<file path="src/rtl/shift_expander.sv">
// Serial-in / parallel-out shift register with parallel load, a registered
// cascade output, a frame counter and either a latched or a gated parallel view.
module shift_expander #(
  parameter int WIDTH     = 10,
  parameter bit LATCH_OUT = 1'b1
) (
  input  logic                     cp,
  input  logic                     rst,
  input  logic                     data,
  input  logic                     shift,
  input  logic                     load,
  input  logic [WIDTH-1:0]         d_in,
  input  logic                     e,
  output logic [WIDTH-1:0]         p_out,
  output logic                     s_out,
  output logic                     frame_done,
  output logic [$clog2(WIDTH)-1:0] bit_cnt
);

  localparam int CW = $clog2(WIDTH);
  localparam logic [CW-1:0] CNT_LAST = CW'(WIDTH - 1);

  logic [WIDTH-1:0] sr;

  // load wins over shift; s_out only moves on a true shift edge
  always_ff @(posedge cp or posedge rst) begin
    if (rst) begin
      sr         <= '0;
      s_out      <= 1'b0;
      bit_cnt    <= '0;
      frame_done <= 1'b0;
    end else begin
      frame_done <= 1'b0;
      if (load) begin
        sr      <= d_in;
        bit_cnt <= '0;
      end else if (shift) begin
        sr    <= {sr[WIDTH-2:0], data};
        s_out <= sr[WIDTH-1];
        if (bit_cnt == CNT_LAST) begin
          bit_cnt    <= '0;
          frame_done <= 1'b1;
        end else begin
          bit_cnt <= bit_cnt + CW'(1);
        end
      end
    end
  end

  generate
    if (LATCH_OUT) begin : g_latched
      logic [WIDTH-1:0] olat;

      always_ff @(posedge cp or posedge rst) begin
        if (rst) begin
          olat <= '0;
        end else if (e) begin
          olat <= sr;
        end
      end

      always_comb begin
        p_out = olat;
      end
    end else begin : g_live
      always_comb begin
        p_out = e ? sr : '0;
      end
    end
  endgenerate

endmodule

</file>
<file path="config.mk">
export PLATFORM = asap7
export DESIGN_NAME = shift_expander
export DESIGN_NICKNAME = d
export VERILOG_FILES = /design/src/rtl/shift_expander.sv
export SDC_FILE = /design/constraint.sdc
export NUM_CORES = 1
export LEC_CHECK = 0
export BUFFER_PORTS_ARGS = -buffer_cell BUFx2_ASAP7_75t_R
export CAP_MARGIN = 5
export CELL_PAD_IN_SITES_DETAIL_PLACEMENT = 0
export CELL_PAD_IN_SITES_GLOBAL_PLACEMENT = 1
export CORE_MARGIN = 1
export CORE_UTILIZATION = 46
export CORNER = BC
export DETAILED_ROUTE_END_ITERATION = 8
export PLACE_DENSITY_LB_ADDON = 0.1
export RECOVER_POWER = 25
export SYNTH_ARGS = -nofsm -noshare
export SYNTH_HDL_FRONTEND = slang
export SYNTH_SLANG_ARGS = --single-unit
</file>
<file path="constraint.sdc">
# times in ps, capacitances in fF
create_clock -name cp -period 330 [get_ports cp]
set_input_delay 66 -clock cp [delete_from_list [all_inputs] [get_ports cp]]
set_output_delay 66 -clock cp [all_outputs]
set_load 10 [all_outputs]
</file>
==> results.py, run 1 <==
metrics = {
    "status": {
        "outcome": "finished clean",
    },
    "synth": {
        "postSynthAreaPerCell_um2": 0.1452,
        "synth_cell_type_count": 21,
        "synth_comb_area_leader": "compound AO/OA/AOI/OAI gates",
        "yosysWarnings": 1,
        "synth_most_common_cell": "DFFASRHQNx1",
        "synthTopCellsByArea": "DFFASRHQNx1, NAND2x1, OA21x2",
        "synth-main-ff-cell": "DFFASRHQNx1",
        "syn_inst": 129,
        "synth-simple-area-share": 0.1634,
        "synth_top_cell_by_area": "DFFASRHQNx1",
        "synth_compound_area_frac": 0.1914,
        "seq_area_frac_synth": 0.5261,
        "async_flop_share": 1.000,
        "ys_ff_latch": 26,
        "synth_common_cells": "DFFASRHQNx1, INVx1, NAND2x1",
        "syn-cell-area_um2": 18.74,
        "synthAdderAreaFrac": 0,
        "synthXorXnorAreaFrac": 0.008560,
        "synth_top_area_share": 0.5261,
    },
    "floorplan": {
        "start_util": 0.4775,
        "io_pins": 32,
        "die_w_um": 8.381,
        "dieHeight_um": 8.381,
        "num_rows": 23,
        "core_um2": 39.23,
        "fp.dieArea_um2": 70.24,
    },
    "clock_network": {
        "cts_hold_buf": 0,
        "clkLatencyLatePin_ps": 36,
        "cts_tree": "built",
        "cts-buffers-inserted": 3,
        "clk_pin_slew_ps": 30,
        "postCtsSetupRepairBufs": 0,
        "clock_sinks": 26,
        "root_buffer": "BUFx2",
        "htreeDepth": 1,
        "cts_resized": 0,
        "clock_path_buffers": 2,
    },
    "detailed_routing": {
        "drtAntennaViolNets": 0,
        "route.m3.wl_um": 145,
        "viasPerCell": 5.358,
        "wl_um": 301,
        "drt-m2-wl_um": 113,
        "wl_m4_um": 27,
        "drtIter0Drc": 8,
        "dr.pass1.iters": 2,
        "drc": 0,
        "via_count": 1211,
        "wire_per_inst_um": 1.332,
    },
    "timing": {
        "finalMaxSlewViolations": 0,
        "fin_hold_ws_ps": 37.92,
        "fin_crit_sh": 0.6367,
        "fin_tns_setup_ps": 0,
        "tightest_slew_ps": 158.7,
        "rsz0062_at_grt": "false",
        "fin_skew_ps": 3.164,
        "layout_setup_ws_ps": 119.9,
        "hold_viol": 0,
        "setup_viol": 0,
        "min_period_ps": 210.1,
        "slew-limit-headroom": 0.5042,
        "fmaxAchievable_mhz": 4760,
    },
    "power_and_ir_drop": {
        "ir_drop_mv": 3.180,
        "power.total_mw": 0.2420,
        "leakage_nw": 10.04,
        "p_per_area_nw_per_um2": 10660,
    },
    "final_layout": {
        "nNetsFinal": 198,
        "final_area_um2": 22.72,
        "n_antenna_cell": 0,
        "drive_gt1_frac": 0.3722,
        "area_delta_synth_final_pct": 21.25,
    },
    "place": {
        "portBuffers": 31,
        "pre_cts_ws_ps": 138.5,
        "dp.final_hpwl_um": 231.9,
        "post_dp_cell_area_um2": 22.50,
        "gp_congestion": 0.4861,
    },
    "critical_path": {
        "path_max_fanout": 7,
        "cpPeakStageDelay_ps": 63,
        "crit_slowest_cell": "DFFASRHQNx1",
        "cp-start-kind": "flip-flop",
        "critical_path.top_delay_family": "flip-flops",
        "path_buf_inv": 2,
        "crit_path_end_kind": "primary output",
        "crit_chain": "INVx1 > BUFx2",
        "worstSetupPathType": "reg -> out",
        "crit_arrival_ps": 144,
        "required_ps": 264,
    },
    "global_route": {
        "overflow": 0,
        "grt_max_degree": 27,
        "grt_pass1_wl_um": 485,
        "first_global_vias": 1148,
        "grt_usage": 0.05469,
    },
    "min_path": {
        "hold_class": "in -> reg",
    },
    "run": {
        "drv_cap": 0,
    },
}
## power by group
part / leakage, nW / switching (mW) / internal (mW) / total (mW)
Sequential: 3.03 / 0.00827 / 0.107 / 0.115
Clock: 0.130 / 0.0333 / 0.0125 / 0.0458
Combinational: 6.89 / 0.0509 / 0.0299 / 0.0808
## area by class of cell
cell class                 instances  area [um^2]
inverter                          24        1.094
sequential                        26        9.856
timing repair buffer              31        2.260
clock buffer                       3       0.2187
tie                               26        1.137
fill                             232        16.52
tap                               46        1.341
multi-input combinational         70        6.809
## path summary, 6_finish.rpt
path	startpoint	end	slack, ps	cells past startpoint
max in group asynchronous	rst	sr[5]	239	2
hold reg to reg	sr[3]	p_out[3]	47	2
setup reg to reg	bit_cnt[0]	bit_cnt[1]	194	4
min in group asynchronous	rst	p_out[2]	66	2
setup / recovery	bit_cnt[1]	bit_cnt[1]	120	2
hold / removal	d_in[9]	sr[9]	38	2
## placed cells by master (no fill, tap or decap)
cell type / count
AO21x1: 9
OA211x2: 9
INVx1: 23
INVx4: 1
AND5x1: 1
XNOR2x2: 1
AOI21x1: 1
NOR2x1: 2
BUFx2: 34
TIEHIx1: 26
OA21x2: 12
AND2x2: 4
NAND2x1: 21
OR3x1: 2
AO21x2: 4
AND3x1: 2
DFFASRHQNx1: 26
OR4x2: 2
## per-stage QoR
stage	utilization	std cells
5_1_grt	0.5790	226
3_3_place_gp	0.5734	223
4_1_cts	0.5790	226
2_1_floorplan	-	154
6_report	0.5790	226
3_5_place_dp	0.5734	223
## state kept, by name, indices dropped and copies added, names as in the netlist
name	count
p_out	10
sr	10
bit_cnt	4
frame_done	1
s_out	1
## cells by family (layout without fill, tap and decap cells)
group | Yosys count | in the layout
AND/OR/NAND/NOR | 34 | 34
XOR/XNOR | 1 | 1
flip-flops | 26 | 26
other | 1 | 26
buffers and inverters | 32 | 58
AO/OA/AOI/OAI | 35 | 35
## worst reg2reg max path, delay by kind of cell, from the launching register on
kind / cells / stage delay [ps]
flip-flops: 1 / 55
buffers and inverters: 1 / 13
AO/OA/AOI/OAI: 1 / 16
AND/OR/NAND/NOR: 2 / 40
## per-layer routing
layer  GRT usage  part of all wire  vias up
M7             0                 0        -
M6             0                 0        0
M5       0.02016             0.050        0
M4       0.02821             0.090       19
M3        0.1053              0.48       51
M2        0.1170              0.38      656
M1             -                 -      485
(Power assumes the default switching activity.)
==> run 2, diff against run 1 <==
--- a/config.mk
+++ b/config.mk
@@ -10,7 +10,7 @@
 export CELL_PAD_IN_SITES_DETAIL_PLACEMENT = 0
 export CELL_PAD_IN_SITES_GLOBAL_PLACEMENT = 1
 export CORE_MARGIN = 1
-export CORE_UTILIZATION = 46
+export CORE_UTILIZATION = 43
 export CORNER = BC
 export DETAILED_ROUTE_END_ITERATION = 8
 export PLACE_DENSITY_LB_ADDON = 0.1
==> constraint.sdc (replaced) <==
# times in ps, capacitances in fF
create_clock -name cp -period 220 [get_ports cp]
set_input_delay 44 -clock cp [delete_from_list [all_inputs] [get_ports cp]]
set_output_delay 44 -clock cp [all_outputs]
set_load 10 [all_outputs]
==> run 2 against run 1 <==
Net effect:
- flip-flop and latch count unchanged
- critical path depth unchanged
- clock power up 70%
- cell count up 1.3%
- via count up 3.8%
- count of clock-buffer cells in the layout unchanged
- utilization down 3.9 points
- setup slack worse by 90 ps
- critical endpoint unchanged
- sequential power up 50%
- wire length up 5.0%
- combinational power up 51%
- first-iteration DRC count rose to 4.8 times the previous value
- critical path type unchanged
==> results.py, run 2 (synthesis gave the netlist of run 1 again) <==
metrics = {
    "timing": {
        "fin_crit_sh": 0.8650,
        "rsz0062_at_grt": "false",
        "setup_viol": 0,
        "slew-limit-headroom": 0.4966,
        "tightest_slew_ps": 161.1,
        "fin_skew_ps": 3.562,
        "fmaxAchievable_mhz": 5255,
        "fin_tns_setup_ps": 0,
        "finalMaxSlewViolations": 0,
        "hold_viol": 0,
        "min_period_ps": 190.3,
    },
    "final_layout": {
        "fill_cells": 256,
        "nNetsFinal": 198,
        "area_delta_synth_final_pct": 21.95,
        "multi_input_area_um2": 6.809,
        "drive_gt1_frac": 0.3757,
        "regArea_um2": 9.856,
        "final_cell_mix": "BUFx2, DFFASRHQNx1, TIEHIx1",
        "layout_commonest_cell": "BUFx2",
        "n_antenna_cell": 0,
        "fin_util": 0.5396,
        "stdcell_count": 229,
    },
    "floorplan": {
        "io_pins": 32,
        "fp.dieArea_um2": 73.96,
        "start_util": 0.4425,
        "die_w_um": 8.600,
        "core_um2": 42.34,
        "num_rows": 24,
        "dieHeight_um": 8.600,
    },
    "clock_network": {
        "clock_sinks": 26,
        "cts_tree": "built",
        "cts-buffers-inserted": 3,
        "cts_resized": 0,
        "htreeDepth": 1,
        "clock_path_buffers": 2,
        "clk_pin_slew_ps": 34,
        "clkLatencyLatePin_ps": 38,
        "cts_hold_buf": 0,
        "root_buffer": "BUFx2",
        "postCtsSetupRepairBufs": 0,
    },
    "detailed_routing": {
        "dr.pass1.iters": 3,
        "wire_per_inst_um": 1.380,
        "drc": 0,
        "drtIter0Drc": 38,
        "drtAntennaViolNets": 0,
        "wl_um": 316,
        "via_count": 1257,
        "viasPerCell": 5.489,
    },
    "global_route": {
        "grt_usage": 0.05578,
        "grt_util_m4": 0.02030,
        "use_m2": 0.1181,
        "busiest_layer": "M2",
        "first_global_vias": 1217,
        "gr-usage-m3": 0.1076,
        "grt_max_degree": 27,
        "overflow": 0,
        "grt_pass1_wl_um": 538,
    },
    "critical_path": {
        "crit_slowest_cell": "DFFASRHQNx1",
        "cp-start-kind": "flip-flop",
        "path_buf_inv": 2,
        "worstSetupPathType": "reg -> out",
        "crit_arrival_ps": 146,
        "crit_chain": "INVx1 > BUFx2",
        "path_max_fanout": 7,
        "crit_path_end_kind": "primary output",
        "critical_path.top_delay_family": "flip-flops",
        "required_ps": 176,
        "cpPeakStageDelay_ps": 64,
    },
    "place": {
        "dp_cells": 225,
        "dp.final_hpwl_um": 241.3,
        "gp_congestion": 0.4870,
        "portBuffers": 31,
    },
    "status": {
        "outcome": "finished clean",
    },
    "power_and_ir_drop": {
        "leakage_nw": 10.09,
        "power.total_mw": 0.3730,
        "ir_drop_mv": 3.254,
        "p_per_area_nw_per_um2": 16320,
    },
    "run": {
        "drv_cap": 0,
    },
    "min_path": {
        "hold_class": "in -> reg",
    },
}
-- run 2: stage by stage --
stage	hold slack, ps	area (um^2)	worst slack (ps)
2_1_floorplan	45.70	19.83	61.21
3_3_place_gp	46.73	22.56	52.35
3_5_place_dp	47.49	22.56	49.54
4_1_cts	13.50	22.85	29.71
5_1_grt	11.74	22.85	23.92
6_report	14.16	22.85	29.70
-- run 2: final cells by class --
type | instances | share of cell area
clock inverters | 1 | 0.003191
flip-flops and latches | 26 | 0.4314
well taps | 48 | 0.06126
repair buffers | 31 | 0.09891
clock buffers | 3 | 0.009572
inverters | 24 | 0.04786
multi-input cells | 70 | 0.2980
tie cells | 26 | 0.04978
-- run 2: power breakdown --
| group | internal [mW] | switching, mW | leakage [nW] |
|---|---|---|---|
| combinational | 0.0449 | 0.0767 | 6.89 |
| clock | 0.0215 | 0.0565 | 0.179 |
| sequential | 0.161 | 0.0126 | 3.03 |
-- run 2: metal layers --
| layer | part of all wire | wire length [um] |
|---|---|---|
| M2 | 0.37 | 118 |
| M3 | 0.47 | 147 |
| M4 | 0.095 | 30 |
| M5 | 0.063 | 20 |
| M6 | 0 | 0 |
| M7 | 0 | 0 |
-- run 2: path summary, 6_finish.rpt --
path                               to  slack (ps)       start  cells past startpoint
min in group asynchronous    p_out[1]          42         rst                      2
hold / removal                  sr[9]          14     d_in[9]                      2
hold reg to reg              p_out[5]          48       sr[5]                      2
setup / recovery           bit_cnt[1]          30  bit_cnt[1]                      2
max in group asynchronous       sr[2]         152         rst                      2
setup reg to reg           bit_cnt[1]          82  bit_cnt[0]                      4
==> run 3, diff against run 2 <==
--- a/config.mk
+++ b/config.mk
@@ -9,6 +9,7 @@
 export CAP_MARGIN = 5
 export CELL_PAD_IN_SITES_DETAIL_PLACEMENT = 0
 export CELL_PAD_IN_SITES_GLOBAL_PLACEMENT = 1
+export CORE_ASPECT_RATIO = 2
 export CORE_MARGIN = 1
 export CORE_UTILIZATION = 43
 export CORNER = BC
==> run 3 against run 2 <==
Net effect:
- utilization up 2.1 points
- non-clock buffer count up 1
- register-to-register slack gained 4 ps
- setup slack worse by 0.26 ps
- clock skew is 0.40 ps lower
- flip-flop and latch count unchanged
- sequential share of layout area shrank 1.4 points
- first-iteration DRC count is 13% higher
- critical path depth stayed put
- die area is 2.2% higher
- design area grew 3.3%
- power increased by 3.9%
==> results.py, run 3 (synthesis gave the netlist of run 1 again) <==
metrics = {
    "status": {
        "outcome": "finished clean",
    },
    "timing": {
        "min_period_ps": 190.6,
        "fin_tns_setup_ps": 0,
        "slew-limit-headroom": 0.7368,
        "finalMaxSlewViolations": 0,
        "setup_viol": 0,
        "fin_crit_sh": 0.8661,
        "fin_skew_ps": 3.159,
        "rsz0062_at_grt": "false",
        "fmaxAchievable_mhz": 5248,
        "hold_viol": 0,
        "tightest_slew_ps": 84.21,
    },
    "critical_path": {
        "crit_chain": "INVx1 > BUFx2",
        "worstSetupPathType": "reg -> out",
        "rr_startpoint": "bit_cnt[0]",
        "path_max_fanout": 7,
        "crit_path_end_kind": "primary output",
        "cpPeakStageDelay_ps": 63,
        "crit_arrival_ps": 147,
        "critical_path.top_delay_family": "flip-flops",
        "timing.rr.end": "bit_cnt[1]",
        "required_ps": 176,
        "reg2reg_slack_ps": 87,
        "path_buf_inv": 2,
        "crit_slowest_cell": "DFFASRHQNx1",
        "cp-start-kind": "flip-flop",
        "reg2reg_depth": 4,
    },
    "global_route": {
        "grt_pass1_wl_um": 542,
        "overflow": 0,
        "first_global_vias": 1280,
        "grt_usage": 0.05784,
        "grt_max_degree": 27,
    },
    "run": {
        "drv_cap": 0,
    },
    "final_layout": {
        "multi_input_area_um2": 6.809,
        "nNetsFinal": 199,
        "final_cell_mix": "BUFx2, DFFASRHQNx1, TIEHIx1",
        "final_area_um2": 23.61,
        "area_delta_synth_final_pct": 25.99,
        "layout_commonest_cell": "BUFx2",
        "fin_util": 0.5602,
        "n_antenna_cell": 0,
        "drive_gt1_frac": 0.3791,
        "fill_cells": 253,
        "regArea_um2": 9.856,
    },
    "power_and_ir_drop": {
        "leakage_nw": 10.24,
        "switching_share": 0.3679,
        "power.share.clock": 0.236,
        "ir_drop_mv": 6.395,
        "p_per_area_nw_per_um2": 16420,
        "p_comb_frac": 0.315,
        "p_seq_frac": 0.448,
        "netSwitchingPower_mw": 0.1426,
        "internal_power_mw": 0.2450,
    },
    "detailed_routing": {
        "drtIter0Drc": 43,
        "drc": 0,
        "drtAntennaViolNets": 0,
        "dr.pass1.iters": 2,
        "wl_um": 334,
        "viasPerCell": 5.072,
        "drt-m2-wl_um": 114,
        "route.m3.wl_um": 171,
        "wl_m4_um": 29,
        "via_count": 1268,
        "wire_per_inst_um": 1.336,
        "top_layer": "M5",
    },
    "clock_network": {
        "clock_path_buffers": 2,
        "cts-buffers-inserted": 3,
        "root_buffer": "BUFx2",
        "clock_sinks": 26,
        "cts_resized": 0,
        "clkLatencyLatePin_ps": 37,
        "postCtsSetupRepairBufs": 0,
        "htreeDepth": 1,
        "cts_tree": "built",
        "clk_pin_slew_ps": 31,
        "cts_hold_buf": 0,
    },
    "floorplan": {
        "start_util": 0.4446,
        "die_w_um": 6.667,
        "num_rows": 34,
        "core_um2": 42.14,
        "dieHeight_um": 11.33,
        "fp.dieArea_um2": 75.56,
        "io_pins": 32,
    },
    "place": {
        "dp.final_hpwl_um": 252.6,
        "post_dp_cell_area_um2": 23.23,
        "gp_congestion": 0.4908,
        "portBuffers": 31,
    },
    "min_path": {
        "holdPathEnd": "sr[1]",
        "hold_depth": 2,
        "hold_start": "d_in[1]",
        "hold_class": "in -> reg",
    },
}
==> run 3: cell count changes in the layout (fill, tap and decap cells not counted) <==
cell,before,now
BUFx8,0,1
BUFx2,34,35
INVx3,1,0
==> run 3: per-layer routing <==
metal / GRT usage / vias up
M5: 0.03213 / 0
M7: 0 / -
M2: 0.1120 / 691
M6: 0 / 0
M3: 0.1196 / 68
M1: - / 488
M4: 0.01955 / 21
==> run 3: power groups by stage <==
stage	Clock [mW]	Combinational (mW)	Sequential, mW
after floorplan	0	0.105	0.175
after global placement	0	0.122	0.178
after detailed placement	0	0.123	0.178
after CTS	0.0938	0.123	0.174
after global routing	0.0977	0.127	0.175
final	0.0916	0.122	0.174
==> run 3: cell type report <==
type | instances | area share
Multi-Input combinational cell | 70 | 0.2884
Timing Repair Buffer | 32 | 0.09883
Inverter | 24 | 0.04632
Sequential cell | 26 | 0.4175
Clock buffer | 4 | 0.01668
Tap cell | 68 | 0.08400
Tie cell | 26 | 0.04818
==> run 3: worst max path at each step <==
stage	endpoint	cells past startpoint	slack, ps	start
final	bit_cnt[1]	2	29	bit_cnt[1]
after global routing	bit_cnt[1]	2	26	bit_cnt[1]
after CTS	bit_cnt[1]	2	30	bit_cnt[1]
after detailed placement	bit_cnt[3]	5	50	shift
after global placement	bit_cnt[3]	5	49	shift
after floorplan	bit_cnt[1]	4	61	bit_cnt[0]
==> run 3: metrics by stage <==
stage | instances | hold WS (ps) | worst slack [ps] | power (mW)
floorplan | 154 | 45.70 | 61.21 | 0.2803
finish | 250 | 15.49 | 29.45 | 0.3876
global route | 250 | 13.26 | 25.71 | 0.3999
detailed placement | 246 | 47.45 | 50.12 | 0.3009
global placement | 246 | 47.47 | 49.27 | 0.3005
CTS | 250 | 14.57 | 29.54 | 0.3908
==> run 3: worst register-to-register path, stage delays in order, from the launching register on <==
cell and delay, ps:
DFFASRHQNx1 55, INVx1 13, AND2x2 21, AND3x1 19, OA21x2 16
